`src/rtl/cal_pkg.sv`:
```
// Shared calendar definitions for the month/year stage.
// Latency: n/a (types and constants only).
// Backpressure: n/a.
package cal_pkg;

    typedef enum logic [1:0] {
        RUN       = 2'd0,
        SET_MONTH = 2'd1,
        SET_YEAR  = 2'd2
    } state_e;

    localparam int MONTH_W      = 4;
    localparam int MONTH_MIN    = 1;
    localparam int MONTH_MAX    = 12;
    localparam int YEAR_MAX_DEF = 99;

endpackage

```
`src/rtl/wrap_counter.sv`:
```
// Counts MIN..MAX on inc, wraps MAX->MIN, with a parallel load.
// Latency: new count one cycle after inc/load; wrap is combinational from inc.
// Backpressure: none; inc is honoured every cycle it is high.
//
// Ports:
//   clk, clear  clock and synchronous active-high reset (count -> MIN)
//   inc         advance by one
//   load        load load_val; wins over a same-cycle inc
//   load_val    value to load (caller guarantees MIN..MAX)
//   cnt         current count
//   wrap        high in the cycle an inc takes the count MAX->MIN
module wrap_counter #(
    parameter int W   = 4,
    parameter int MIN = 1,
    parameter int MAX = 12
) (
    input  logic         clk,
    input  logic         clear,
    input  logic         inc,
    input  logic         load,
    input  logic [W-1:0] load_val,
    output logic [W-1:0] cnt,
    output logic         wrap
);

    logic [W-1:0] cnt_q;
    logic [W-1:0] cnt_d;
    logic         at_max;

    assign at_max = (cnt_q == W'(MAX));

    always_comb begin
        cnt_d = cnt_q;
        if (load) begin
            cnt_d = load_val;
        end else if (inc) begin
            cnt_d = at_max ? W'(MIN) : cnt_q + W'(1);
        end
    end

    always_ff @(posedge clk) begin
        if (clear) begin
            cnt_q <= W'(MIN);
        end else begin
            cnt_q <= cnt_d;
        end
    end

    assign cnt  = cnt_q;
    assign wrap = inc & ~load & at_max;

endmodule

```
`src/rtl/month_year_counter.sv`:
```
// Month (1..12) / year (0..YEAR_MAX) stage fed by the day counter's rollover pulse.
// Latency: month/year update one cycle after the advancing edge; databus is combinational.
// Backpressure: none; day_wraps arriving while being set collapse into one pending advance.
//
// Ports:
//   clk, clear       clock and synchronous active-high reset (dominates everything)
//   day_wrap         one-cycle pulse on the day counter's 30->1 rollover
//   set_req          starts the month-then-year set sequence from RUN
//   confirm, data    capture data into the field being set (out-of-range values rejected)
//   sel, enable      databus source select (0 month, 1 year) and output enable
//   month, year      current calendar values
//   databus          enable ? (sel ? year : month) : 0
//   busy             high while a set sequence is in progress
//   year_wrap        registered one-cycle pulse coinciding with year showing 0 after YEAR_MAX
module month_year_counter
    import cal_pkg::*;
#(
    parameter int YEAR_W   = 7,
    parameter int YEAR_MAX = YEAR_MAX_DEF
) (
    input  logic              clk,
    input  logic              clear,
    input  logic              day_wrap,
    input  logic              set_req,
    input  logic              confirm,
    input  logic [YEAR_W-1:0] data,
    input  logic              sel,
    input  logic              enable,
    output logic [MONTH_W-1:0] month,
    output logic [YEAR_W-1:0] year,
    output logic [YEAR_W-1:0] databus,
    output logic              busy,
    output logic              year_wrap
);

    state_e state_q;
    state_e state_d;
    logic   pending_q;
    logic   pending_d;
    logic   year_wrap_q;
    logic   year_wrap_d;

    logic   advance;
    logic   month_ld;
    logic   year_ld;
    logic   month_wrap;
    logic   year_cnt_wrap;
    logic   month_ok;
    logic   year_ok;

    // Range checks use the full data width so non-zero upper bits reject a month.
    assign month_ok = (data >= YEAR_W'(MONTH_MIN)) && (data <= YEAR_W'(MONTH_MAX));
    assign year_ok  = (data <= YEAR_W'(YEAR_MAX));

    always_comb begin
        state_d   = state_q;
        pending_d = pending_q;
        advance   = 1'b0;
        month_ld  = 1'b0;
        year_ld   = 1'b0;

        unique case (state_q)
            RUN: begin
                if (set_req) begin
                    // Entering set mode freezes counting; a same-cycle day_wrap is kept.
                    state_d   = SET_MONTH;
                    pending_d = pending_q | day_wrap;
                end else begin
                    // One advance per cycle. If a stored wrap and a fresh one coincide,
                    // apply one now and keep the flag for the next cycle.
                    advance   = day_wrap | pending_q;
                    pending_d = day_wrap & pending_q;
                end
            end
            SET_MONTH: begin
                pending_d = pending_q | day_wrap;
                if (confirm && month_ok) begin
                    month_ld = 1'b1;
                    state_d  = SET_YEAR;
                end
            end
            SET_YEAR: begin
                pending_d = pending_q | day_wrap;
                if (confirm && year_ok) begin
                    year_ld = 1'b1;
                    state_d = RUN;
                end
            end
            default: begin
                state_d = RUN;
            end
        endcase

        year_wrap_d = year_cnt_wrap;
    end

    always_ff @(posedge clk) begin
        if (clear) begin
            state_q     <= RUN;
            pending_q   <= 1'b0;
            year_wrap_q <= 1'b0;
        end else begin
            state_q     <= state_d;
            pending_q   <= pending_d;
            year_wrap_q <= year_wrap_d;
        end
    end

    wrap_counter #(
        .W   (MONTH_W),
        .MIN (MONTH_MIN),
        .MAX (MONTH_MAX)
    ) u_month (
        .clk      (clk),
        .clear    (clear),
        .inc      (advance),
        .load     (month_ld),
        .load_val (data[MONTH_W-1:0]),
        .cnt      (month),
        .wrap     (month_wrap)
    );

    wrap_counter #(
        .W   (YEAR_W),
        .MIN (0),
        .MAX (YEAR_MAX)
    ) u_year (
        .clk      (clk),
        .clear    (clear),
        .inc      (month_wrap),
        .load     (year_ld),
        .load_val (data),
        .cnt      (year),
        .wrap     (year_cnt_wrap)
    );

    assign busy      = (state_q != RUN);
    assign year_wrap = year_wrap_q;
    assign databus   = enable ? (sel ? year : YEAR_W'(month)) : '0;

endmodule

```
`config.mk`:
```
export PLATFORM = ihp-sg13g2
export DESIGN_NAME = month_year_counter
export DESIGN_NICKNAME = d
export VERILOG_FILES = /design/src/rtl/cal_pkg.sv /design/src/rtl/wrap_counter.sv /design/src/rtl/month_year_counter.sv
export SDC_FILE = /design/constraint.sdc
export NUM_CORES = 1
export LEC_CHECK = 0
export ABC_AREA = 0
export BUFFER_PORTS_ARGS = -buffer_cell sg13g2_buf_2
export CAP_MARGIN = 20
export CORE_AREA = 18 18 85 88
export CTS_BUF_LIST = sg13g2_buf_8
export CTS_CLUSTER_DIAMETER = 80
export DETAILED_ROUTE_END_ITERATION = 16
export DIE_AREA = 0 0 103 106
export HOLD_SLACK_MARGIN = 0.12
export PLACE_DENSITY = 0.7
export SYNTH_ARGS = -nofsm -noshare
export SYNTH_HDL_FRONTEND = slang
export SYNTH_SLANG_ARGS = --single-unit
```
`constraint.sdc`:
```
create_clock -name clk -period 2.8 [get_ports clk]
set_clock_uncertainty 0.1 [all_clocks]
set_input_delay 0.28 -clock clk [delete_from_list [all_inputs] [get_ports clk]]
set_output_delay 0.28 -clock clk [all_outputs]
set_load 0.02 [all_outputs]
```
-- Word level (Yosys, flattened, before mapping)
Index checks and enable logic that the tools add are counted.
- bits in registers: 15
- bits of input ports: 14
- logic and storage cells: 55
- add/subtract/negate cells: 2
- $lt $le $gt $ge: 3
- eq/ne operators: 7
- multiplexer cells: 20
- bitwise logic cells: 8
- reduce and logical (&&, ||, !) cells: 10
- operators by type and width (operator ; count):
    2-to-1 mux 7 bit ; 5
    2-to-1 mux 4 bit ; 3
    nonzero test 2 bit ; 4
    adder 7 x 1 -> 7 bit, second input constant ; 1
    == test 7 bit, second input constant ; 1
    greater-or-equal comparator 7 x 1 -> 1 bit, second input constant ; 1
    <= comparator 7 x 4 -> 1 bit, second input constant ; 1
    <= comparator 7 bit, second input constant ; 1
    2-to-1 mux 1 bit ; 7
    2-to-1 mux 2 bit ; 3
    != test 2 bit, second input constant ; 3
    one-hot mux 2 bit (3 select lines) ; 1
    AND 1 bit ; 5
    adder 4 x 1 -> 4 bit, second input constant ; 1
    == test 4 bit, second input constant ; 1
    logical AND 1 bit ; 3
    AND reduction 3 bit ; 1
    == test 2 x 1 -> 1 bit, second input constant ; 1
    == test 2 bit, second input constant ; 1
    logical NOT 2 bit ; 1
    NOT 1 bit ; 2
    one-hot mux 1 bit (2 select lines) ; 1
    OR reduction 2 bit ; 1
    OR 1 bit ; 1

-- Depth between registers and ports, before layout
Gate-level depths: netlist of the first run.
- word-level depth: 10
- mapped depth: 6
- gate-level depth less buffers: 5

-- Cells and area by module
A second synthesis of the first run with hierarchy kept.
- cell total of the unflattened synthesis: 136
- area, all modules: 1926.9 um^2
- by module, submodules not included (module ; times used ; cells each ; area each (um^2) ; sequential area each (um^2)):
    wrap_counter at u_year ; 1 ; 56 ; 812.9 ; 342.9
    month_year_counter ; 1 ; 46 ; 611.4 ; 196.0
    wrap_counter at u_month ; 1 ; 34 ; 502.6 ; 196.0

-- Least setup slack after synthesis of the first run
Ideal clock, no wire load.
- kind: input port to flip-flop
- from: in set_req
- to: reg u_year.cnt_q[6] (netlist: u_year.cnt[6])
- setup time: 123 ps
- arrival time: 944 ps
- data required time: 2577 ps
- slack: 1633 ps
- stages: 5
- path buffers: 0
- cells stage by stage: or3_1 nor4_2 nand3_1 xor2_1 a21oi_2
- word-level cells in the longest chain between the ends: 5
- RTL lines (item ; RTL line ; RTL):
    start: declaration ; month_year_counter.sv:24 ; input logic set_req,
    2-to-1 mux 1 bit ; month_year_counter.sv:64 ; if (set_req) begin
    2-to-1 mux 1 bit ; month_year_counter.sv:62 ; unique case (state_q)
    AND 1 bit (2 in a row) ; wrap_counter.sv:50 ; assign wrap = inc & ~load & at_max;
    nonzero test 2 bit (no source line) ; n/a ;
    end signal: assignment ; wrap_counter.sv:43 ; cnt_q <= W'(MIN);
    end signal: assignment ; wrap_counter.sv:45 ; cnt_q <= cnt_d;
    end: declaration ; wrap_counter.sv:26 ; logic [W-1:0] cnt_q;
No other way between the ends.
A chain may end at the register's enable or synchronous reset.

-- Worst setup path after layout of the first run
- from: in data[4]
- to: reg u_month.cnt_q[3] (netlist: u_month.cnt[3])
- word-level cells in the longest chain between the ends: 6
- RTL lines (item ; RTL line ; RTL):
    start: declaration ; month_year_counter.sv:26 ; input logic [YEAR_W-1:0] data,
    greater-or-equal comparator 7 x 1 -> 1 bit or <= comparator 7 x 4 -> 1 bit (tied branches) ; month_year_counter.sv:52 ; assign month_ok = (data >= YEAR_W'(MONTH_MIN)) && (data <= YEAR_W'(MONTH_MAX));
    logical AND 1 bit * ; month_year_counter.sv:52 ;
    logical AND 1 bit * ; month_year_counter.sv:77 ; if (confirm && month_ok) begin
    2-to-1 mux 1 bit * ; month_year_counter.sv:77 ;
    2-to-1 mux 1 bit * ; month_year_counter.sv:62 ;
    2-to-1 mux 4 bit or nonzero test 2 bit (tied branches) ; n/a ;
    end signal: assignment ; wrap_counter.sv:43 ;
    end signal: assignment ; wrap_counter.sv:45 ;
    end: declaration ; wrap_counter.sv:26 ;
Mark *: on every way between the ends. The rest lies on a longest branch, timed or not.

==> impl_results.md, run 1 <==
* Placed Area at 2320 um^2
* Clock Sinks at 15
* H-Tree Depth at 2
* Measured slew at the worst slew-check pin at between 0.3 and 0.4 ns
* Post-synthesis cell count at roughly 140
* Diodes inserted at 0
* Synth Warn # at 1
* Tapcells at 0
* Largest net degree at the start of global routing at 9
* Initial antenna violation count at 0
* Die X at roughly 100 um
* Count of unique library cells instantiated by Yosys at 29
* Pre-antenna DRT Iters at 4
* Syn-to-layout area delta at 25.3%
* Drt via density at slightly below 6
* Final min period at 1.36 ns
* Gr ovfl total at 0
* Ys flop type: dfrbpq_1
* Min-Delay Endpoint: pending_q
* PortBufs at 33
* Clock Latency Late Sink at approximately 0.14 ns
* Wire per inst at between 20 and 25 um
* TritonCTS clock tree: done
* Clock-pin transition on the worst setup and hold timing paths at ~0.020 ns
* Final wirelength at around 4200 um
* Hold Crit Start: pending_q
* Worst Path Max Fanout at 7
* Hold path cells at 2
* Synth top area cells: dfrbpq_1 38%, a21oi_1 6.5%, o21ai_1 5.6%
* Worst min path class: register to register
* Die ar. at between 10000 and 15000 um^2
* Post-Syn Area at roughly 2000 um^2
* Slew Limit Headroom at 84.8%
* Top post-synthesis cells by count: 15 x dfrbpq_1, 14 x a21oi_1, 13 x nand2_1, 12 x o21ai_1
* Post-synthesis sequential area ratio at a little under two fifths
* Via count at 1133
* Leak at 141 nW
* Fin nets at between 200 and 250
* Average cell area after synthesis at 13.7 um^2
* Core footprint at approximately 4500 um^2
* DRT iter0 DRCs at approximately 120
* Crit Path Class: primary input to register
* Detail Placement HPWL at approximately 3400 um
* CTS hold repair buffers at 0
* First-pass GRT wire length at 6830 um
* Tcrit/Tclk final at between 40 and 50%
* Vias in the first global route at ~1100
* Initial Util at a little over two fifths
* Power per cell area at between 200 and 250 nW/um^2
* Yosys top cell area share at between 30% and 40%
* Fillcell total at 277
* Max-slew violation count at 0
* Peak Freq at around 740 MHz
* Finished Cell Area at 2450 um^2
* Outcome: finished clean
* #FFs+latches synth at 15
* Setup_tns at 0 ns
* Worst R2R Setup Slack at 1.53 ns
* Critical path data required time at 2.71 ns
* CP endpoint kind: register
* Final Hold Viols at 0
* Root buf cell: buf_8
* Post-route antenna net violation count at 0
* Max-fanout violation count at 0
* # DRC at 0
* Most common cell in the netlist: dfrbpq_1
* Post-CTS Setup Repair Bufs at 0
* Share of cells above drive strength 1 at between 20% and 30%
* RSZ-0062 raised after global routing: no
* Number of cells on the worst reg-to-reg path at 5
* Num CTS Buffers at 5
* PostCTS Resize Cnt at 0
* Critical Path AT at about 1.3 ns
* Max Cap Viol at 0
* Largest area contributor in the netlist: dfrbpq_1
* Gpl congestion at 0.502
* Startpoint types: primary input
* Peak VDD IR at about 1.3 mV
* # IOs at 34
* CTS max path bufs at 2
* Placement row count at 18
* Setup violators final at 0
* R2r endpoint: u_year.cnt[6]
* Worst R2R Start: state_q[0]
* Gr usage total at ~5.8%
* Die Y at about 110 um
==> flip-flops by register name (all words and copies together), names as in the netlist <==
signal,cells
u_month.cnt,4
u_year.cnt,7
state_q,2
year_wrap,1
pending_q,1
==> routing by layer <==
layer / track usage, % / vias up / wire [um]
Metal5: 0 / - / 0
Metal4: 0.0467 / 0 / 104
Metal3: 8.70 / 33 / 1860
Metal2: 15.6 / 501 / 2230
Metal1: - / 599 / -
==> how the worst max path moves through the flow <==
stage / startpoint / to
finish: data[4] / u_month.cnt[3]
CTS: data[4] / u_month.cnt[3]
detailed placement: data[4] / u_month.cnt[3]
floorplan: set_req / u_year.cnt[6]
global route: data[4] / u_month.cnt[3]
global placement: data[4] / u_month.cnt[3]
==> where the power goes <==
group,internal [mW],switching (mW)
combinational,0.0208,0.0300
sequential,0.296,0.00422
clock,0.132,0.0596
==> metrics by stage <==
stage               setup WS (ns)  util, %  hold slack, ns  power [mW]  instances
global route                 1.34     53.9           0.238       0.565        194
global placement             1.35     51.2           0.201       0.352        188
finish                       1.44     53.9           0.217       0.543        194
floorplan                    1.63        -           0.184       0.334        157
detailed placement           1.30     51.2           0.215       0.353        188
CTS                          1.44     53.9           0.220       0.547        194
==> cells by family after synthesis <==
kind of cell              after synthesis  share of synthesized area [%]
and+or+nand+nor                        73                           35.2
muxes                                   3                           2.79
AOI/OAI and AO/OA                      30                           14.5
xor gates and xnor gates                5                           3.72
buffers and inverters                  16                           5.76
DFF                                    15                           37.6
other                                   1                          0.372
==> cell usage in the layout, fill, tap and decap left out <==
cell      count
buf_1         3
nor3_2        1
nand3b_1      2
buf_8         5
nor3_1        8
a21oi_2       1
or2_2         1
a22oi_1       3
nor4_1        4
nor2b_1       3
or2_1         2
o21ai_1      12
and2_1       11
and4_1        3
xor2_1        3
nor2_1        6
tiehi        15
mux2_1        3
buf_2        33
dfrbpq_1     15
nand4_1       2
or3_1         1
nand3_1      11
nand2_1      13
nor4_2        1
a21oi_1      14
inv_1        12
nand2b_1      4
xnor2_1       2
==> final cells by class <==
class | instances | area (um^2) | share of cell area, %
clock buffer | 5 | 118 | 4.82
clock inverter | 1 | 5.44 | 0.223
inverter | 11 | 59.9 | 2.45
multi-input combinational | 111 | 1100 | 44.9
sequential | 15 | 735 | 30.0
tie | 15 | 109 | 4.45
timing repair buffer | 36 | 321 | 13.1
==> critical path: stages <==
cell,delay (ns)
buf_2,0.07
nor4_1,0.23
nand4_1,0.40
mux2_1,0.22
a21oi_1,0.07
(Power assumes the default switching activity.)
==> inputs of run 2 (changes only) <==
clock period = 1.35 ns   (was 2.8 ns; I/O delays follow)
==> run 2 against run 1 <==
  * Combinational power is 130% higher
  * Die area did not move
  * Global-route usage grew 0.30 points
  * Sequential share of layout area decreased by 1.4 points
  * Register-to-register slack lost 1.4 ns
  * Final cell count rose by 4.1%
  * Clock power up 110%
==> impl_results.md, run 2 (same netlist as run 1, synthesis figures left out) <==
* Outcome: finished clean
* Max FFs per register at 7 (unchanged)
* Clock Latency Late Sink at 0.14 ns (about the same)
* Initial antenna violation count at 0 (unchanged)
* # IOs at 34 (unchanged)
* Max-fanout violation count at 0 (unchanged)
* Wire per inst at 22.0 um (+1.8%)
* Final hold slack at 0.128 ns (-0.0884 ns)
* Share of cells above drive strength 1 at 21.3% (-0.36 points)
* Detail Placement HPWL at 3520 um (+3.6%)
* Num CTS Buffers at 5 (unchanged)
* Most common cell after layout, fill and taps aside: buf_2
* PortBufs at 33 (unchanged)
* Pre-antenna DRT Iters at 4 (unchanged)
* TritonCTS clock tree: done
* Worst R2R Setup Slack at 0.09 ns (-1.44 ns)
* Worst R2R Start: state_q[0]
* Root buf cell: buf_8
* CP endpoint kind: register
* First-pass GRT wire length at 7160 um (+4.7%)
* Syn-to-layout area delta at 31.4%
* Comb power frac at 10.2% (+0.8 points)
* Placement row count at 18 (unchanged)
* Measured slew at the worst slew-check pin at 0.256 ns (-0.125 ns)
* # DRC at 0 (unchanged)
* Crit Path Class: register to register
* Via count at 1136 (+0.26%)
* Die Y at 106 um (unchanged)
* Hold path cells at 3 (+1)
* Number of cells on the worst reg-to-reg path at 5 (unchanged)
* Clk pwr share at 35.1% (-0.2 points)
* Gr usage total at 6.13% (+0.30 points)
* Drt via density at 5.62 (-3.7%)
* Power per cell area at 445 nW/um^2 (+100%)
* Peak VDD IR at 3.54 mV (+180%)
* Routed wl Metal3 at 1880 um (+1.0%)
* Tapcells at 0 (unchanged)
* Metal2 wire length at 2440 um (+9.3%)
* Die X at 103 um (unchanged)
* Vias in the first global route at 1183 (+3.1%)
* Placed Area at 2340 um^2 (+0.63%)
* R2r endpoint: u_year.cnt[6]
* Worst Path Max Fanout at 8 (+1)
* Leak at 134 nW (-4.8%)
* Final wirelength at 4450 um (+6.0%)
* Tcrit/Tclk final at 93.3%
* Die ar. at 10900 um^2 (unchanged)
* DR WL Metal4 at 131 um (+26%)
* RSZ-0062 raised after global routing: yes
* Worst min path class: primary input to register
* H-Tree Depth at 2 (unchanged)
* Fin nets at 217 (+3.8%)
* Final setup margin at 0.0909 ns (-1.35 ns)
* Peak Freq at around 800 MHz
* CTS max path bufs at 2 (unchanged)
* Dpl ws at 0.0659 ns (-1.24 ns)
* Clock-pin transition on the worst setup and hold timing paths at 0.02 ns (about the same)
* Critical path origin: state_q[0]
* Largest net degree at the start of global routing at 9 (unchanged)
* Post-CTS Setup Repair Bufs at 0 (unchanged)
* Finished Cell Area at 2570 um^2 (+4.9%)
* Max Cap Viol at 0 (unchanged)
* Post-route antenna net violation count at 0 (unchanged)
* Clock Sinks at 15 (unchanged)
* Int Power at 0.942 mW (+110%)
* Diodes inserted at 0 (unchanged)
* Commonest cells after routing, fill and taps aside: 33 x buf_2, 15 x dfrbpq_1, 15 x tiehi, 14 x a21oi_1, 13 x nand2_1
* Critical path data required time at 1.26 ns (-1.45 ns)
* Core footprint at 4540 um^2 (unchanged)
* Critical Path AT at 1.17 ns (-0.10 ns)
* Max-slew violation count at 0 (unchanged)
* End point of the critical path: u_year.cnt[6]
* DRT iter0 DRCs at 106 (-8.6%)
* Startpoint types: register
* Final Hold Viols at 0 (unchanged)
* Initial Util at 43.0% (unchanged)
* Slew Limit Headroom at 89.8% (+5.0 points)
* Sw Ratio at 17.5% (+0.21 points)
* Gr ovfl total at 0 (unchanged)
* Gpl congestion at 0.515 (+2.8%)
* Final min period at ~1.3 ns
* Setup violators final at 0 (unchanged)
* Seq pwr share at 54.7% (-0.7 points)
* Switch Pwr at 0.200 mW (+110%)
==> run 2: cell count changes in the layout (fill, tap and decap cells not counted), sizes merged <==
| cell | before | now |
|---|---|---|
| dlygate4sd3 | 0 | 6 |
| buf | 41 | 43 |
==> run 2: area by class of cell <==
| cell class | count | area, um^2 |
|---|---|---|
| Fill cell | 278 | 1970 |
| Sequential cell | 15 | 735 |
| Tie cell | 15 | 109 |
| Inverter | 11 | 59.9 |
| Clock buffer | 5 | 118 |
| Multi-Input combinational cell | 111 | 1100 |
| Timing Repair Buffer | 44 | 434 |
| Clock inverter | 1 | 5.44 |
==> run 2: what timing repair did <==
action	4_1_cts	5_1_grt
hold buffers	6	0
endpoints found under the setup margin	0	4
gates resized for setup	0	1
hold endpoints to repair	7	0
==> run 2: power by group through the flow <==
stage | Clock (mW) | Combinational, mW | Sequential, mW
2_1_floorplan | 0 | 0.0620 | 0.630
3_3_place_gp | 0 | 0.103 | 0.628
3_5_place_dp | 0 | 0.105 | 0.628
4_1_cts | 0.412 | 0.116 | 0.624
5_1_grt | 0.436 | 0.130 | 0.626
6_report | 0.401 | 0.117 | 0.624
==> run 2: layer usage <==
metal   part of all wire (%)  vias up  GRT usage [%]
Metal1                     -      610              -
Metal2                    55      497           16.7
Metal3                    42       29           9.03
Metal4                   2.9        0              0
Metal5                     0        -              0
==> run 2: how the worst min path moves through the flow <==
stage	start	endpoint
6_report	data[1]	u_month.cnt[1]
4_1_cts	data[1]	u_month.cnt[1]
5_1_grt	data[1]	u_month.cnt[1]
3_3_place_gp	pending_q	pending_q
2_1_floorplan	data[5]	u_year.cnt[5]
3_5_place_dp	pending_q	pending_q
==> run 2: stage by stage <==
step / total power, mW / utilization, % / std cells / TNS, ns
after floorplan: 0.692 / - / 157 / 0
after global placement: 0.731 / 51.5 / 190 / 0
after detailed placement: 0.733 / 51.5 / 190 / 0
after CTS: 1.15 / 56.4 / 202 / 0
after global routing: 1.19 / 56.5 / 202 / -0.0215
final: 1.14 / 56.5 / 202 / 0
==> run 2: critical path, stage by stage (launching register included) <==
cell and delay (ns):
dfrbpq_1 0.23, or3_1 0.22, nor4_2 0.22, nand3_1 0.14
xor2_1 0.13, a21oi_2 0.08
==> inputs of run 3 (changes only) <==
CORE_AREA = 18 18 81 84   (was 18 18 85 88)
DIE_AREA = 0 0 99 102   (was 0 0 103 106)
PLACE_DENSITY = 0.78   (was 0.7)
RECOVER_POWER = 25   (was not set)
SETUP_SLACK_MARGIN = 0.3   (was not set)
==> run 3 against run 2 <==
  * Sequential power about the same
  * Cell area is 12% higher
  * Final cell count is 15% higher
  * First-iteration DRC count grew 6.6%
  * Critical path type unchanged
  * Sequential cell count unchanged
  * Global-route usage rose by 0.77 points
  * Fmax grew 9.7%
  * Worst setup slack improved by 0.11 ns
  * Die area down 7.5%
  * Clock power rose by 2%
  * Via count increased by 18%
  * Combinational power increased by 28%
==> impl_results.md, run 3 (same netlist as run 1, synthesis figures left out) <==
* # IOs at 34 (unchanged)
* Core footprint at 4010 um^2 (-12%)
* Via count at 1338 (+18%)
* H-Tree Depth at 2 (unchanged)
* Critical Path AT at 1.06 ns (-0.11 ns)
* Final Hold Viols at 0 (unchanged)
* Vias in the first global route at 1227 (+3.7%)
* Critical path depth at 6 (+1)
* Initial antenna violation count at 0 (unchanged)
* Placement row count at 17 (-1)
* Outcome: finished clean
* # DRC at 0 (unchanged)
* Critical-path top delay cell: or3_1
* Root buf cell: buf_8
* DP Cell Count at 189 (-0.53%)
* Detail Placement HPWL at 3540 um (+0.47%)
* Fillcell total at 198 (-29%)
* Drt via density at 5.77 (+2.6%)
* Tcrit/Tclk final at 85.1% (-8.2 points)
* Worst min path class: primary input to register
* DRT iter0 DRCs at 113 (+6.6%)
* Max-fanout violation count at 0 (unchanged)
* Startpoint types: register
* CP Buf/Inv Count at 1 (+1)
* Die ar. at 10100 um^2 (-7.5%)
* Clock Latency Late Sink at 0.14 ns (about the same)
* CP endpoint kind: register
* Max Cap Viol at 0 (unchanged)
* Leak at 88.2 nW (-34%)
* CP max stage delay at 0.21 ns (-0.02 ns)
* Crit Path Class: register to register
* Die Y at 102 um (-3.8%)
* Final non-filler cell total at 232 (+15%)
* Power per cell area at 411 nW/um^2 (-7.6%)
* Largest net degree at the start of global routing at 9 (unchanged)
* Post-route antenna net violation count at 0 (unchanged)
* Most common cell after layout, fill and taps aside: buf_1
* Tapcells at 0 (unchanged)
* Critical path data required time at 1.26 ns (about the same)
* Die X at 99 um (-3.9%)
* Diodes inserted at 0 (unchanged)
* CP cell instances: or3_1, nor4_2, buf_2, nand2_1, xor2_1, o21ai_1
* Post-layout util at 71.9% (+15 points)
* Cell family with most CP delay: simple AND/OR/NAND/NOR gates
* Metal2 wire length at 2760 um (+13%)
* PortBufs at 33 (unchanged)
* Syn-to-layout area delta at 47.6%
* Final wirelength at 5160 um (+16%)
* Hold path cells at 3 (unchanged)
* Fin nets at 246 (+13%)
* Gpl congestion at 0.493 (-4.3%)
* DR WL Metal4 at 228 um (+74%)
* Num CTS Buffers at 5 (unchanged)
* CTS max path bufs at 2 (unchanged)
* Gr usage total at 6.89% (+0.77 points)
* Setup_tns at 0 ns (unchanged)
* Peak Freq at 871 MHz (+9.7%)
* First-pass GRT wire length at 7500 um (+4.7%)
* Max-slew violation count at 0 (unchanged)
* Final min period at 1.15 ns (-0.111 ns)
* Gr ovfl total at 0 (unchanged)
* Clock Sinks at 15 (unchanged)
* Clock-pin transition on the worst setup and hold timing paths at 0.02 ns (about the same)
* Commonest cells after routing, fill and taps aside: 34 x buf_1, 33 x buf_2, 15 x tiehi
* Peak VDD IR at 7.47 mV (+110%)
* Share of cells above drive strength 1 at 29.7% (+8.5 points)
* Measured slew at the worst slew-check pin at 0.264 ns (+0.00792 ns)
* Routed wl Metal3 at 2170 um (+15%)
* RSZ-0062 raised after global routing: yes
* Slew Limit Headroom at 89.5% (-0.32 points)
* Pre-antenna DRT Iters at 4 (unchanged)
* Setup violators final at 0 (unchanged)
* TritonCTS clock tree: done
* Worst Path Max Fanout at 5 (-3)
* Number of cells on the worst reg-to-reg path at 6 (+1)
* Initial Util at 48.7% (+5.7 points)
* Max FFs per register at 7 (unchanged)
* Wire per inst at 22.2 um (+1.0%)
## run 3: changes by cell type in the layout (fill, tap and decap cells not counted), sizes merged
cell and change:
buf +31, dlygate4sd3 -2, inv +1
## run 3: what timing repair did
| action | CTS | global route |
|---|---|---|
| pin swaps | 6 | 17 |
| gates resized for setup | 9 | 23 |
| hold buffers | 4 | 0 |
| setup buffers | 16 | 16 |
| setup endpoints to repair | 12 | 16 |
| hold endpoints to repair | 7 | 0 |
## run 3: stage by stage
step	hold WS [ns]	setup slack [ns]	power (mW)	cell area, um^2
after global routing	0.139	0.161	1.22	2880
after global placement	0.201	0.105	0.731	2340
after CTS	0.121	0.239	1.16	2690
after floorplan	0.134	0.253	0.693	2060
after detailed placement	0.203	0.0885	0.735	2340
final	0.131	0.202	1.18	2880
## run 3: path summary, 6_finish.rpt
check | slack, ns | from | endpoint
max reg2reg | 0.20 | state_q[1] | u_year.cnt[5]
min reg2reg | 0.25 | u_year.cnt[1] | u_year.cnt[1]
max | 0.20 | state_q[1] | u_year.cnt[5]
min | 0.13 | data[2] | u_year.cnt[2]
## run 3: layer usage
metal | share of wire [%] | up-vias | GRT usage, %
Metal1 | - | 671 | -
Metal2 | 54 | 617 | 17.7
Metal3 | 42 | 50 | 10.4
Metal4 | 4.4 | 0 | 0.188
Metal5 | 0 | - | 0
## run 3: worst min-delay path, delay by kind of cell
kind,cells,cell delay (ns)
AND/OR/NAND/NOR,2,0.12
buffers and inverters,1,0.08
## run 3: cell type report
cell class	count	area, um^2	area share [%]
Clock buffer	5	118	4.09
Clock inverter	2	10.9	0.378
Inverter	11	65.3	2.27
Multi-Input combinational cell	111	1170	40.5
Sequential cell	15	753	26.1
Tie cell	15	109	3.78
Timing Repair Buffer	73	659	22.9
## run 3: power by group
group          internal, mW  switching [mW]
combinational        0.0705          0.0793
sequential            0.619         0.00796
clock                 0.276           0.132
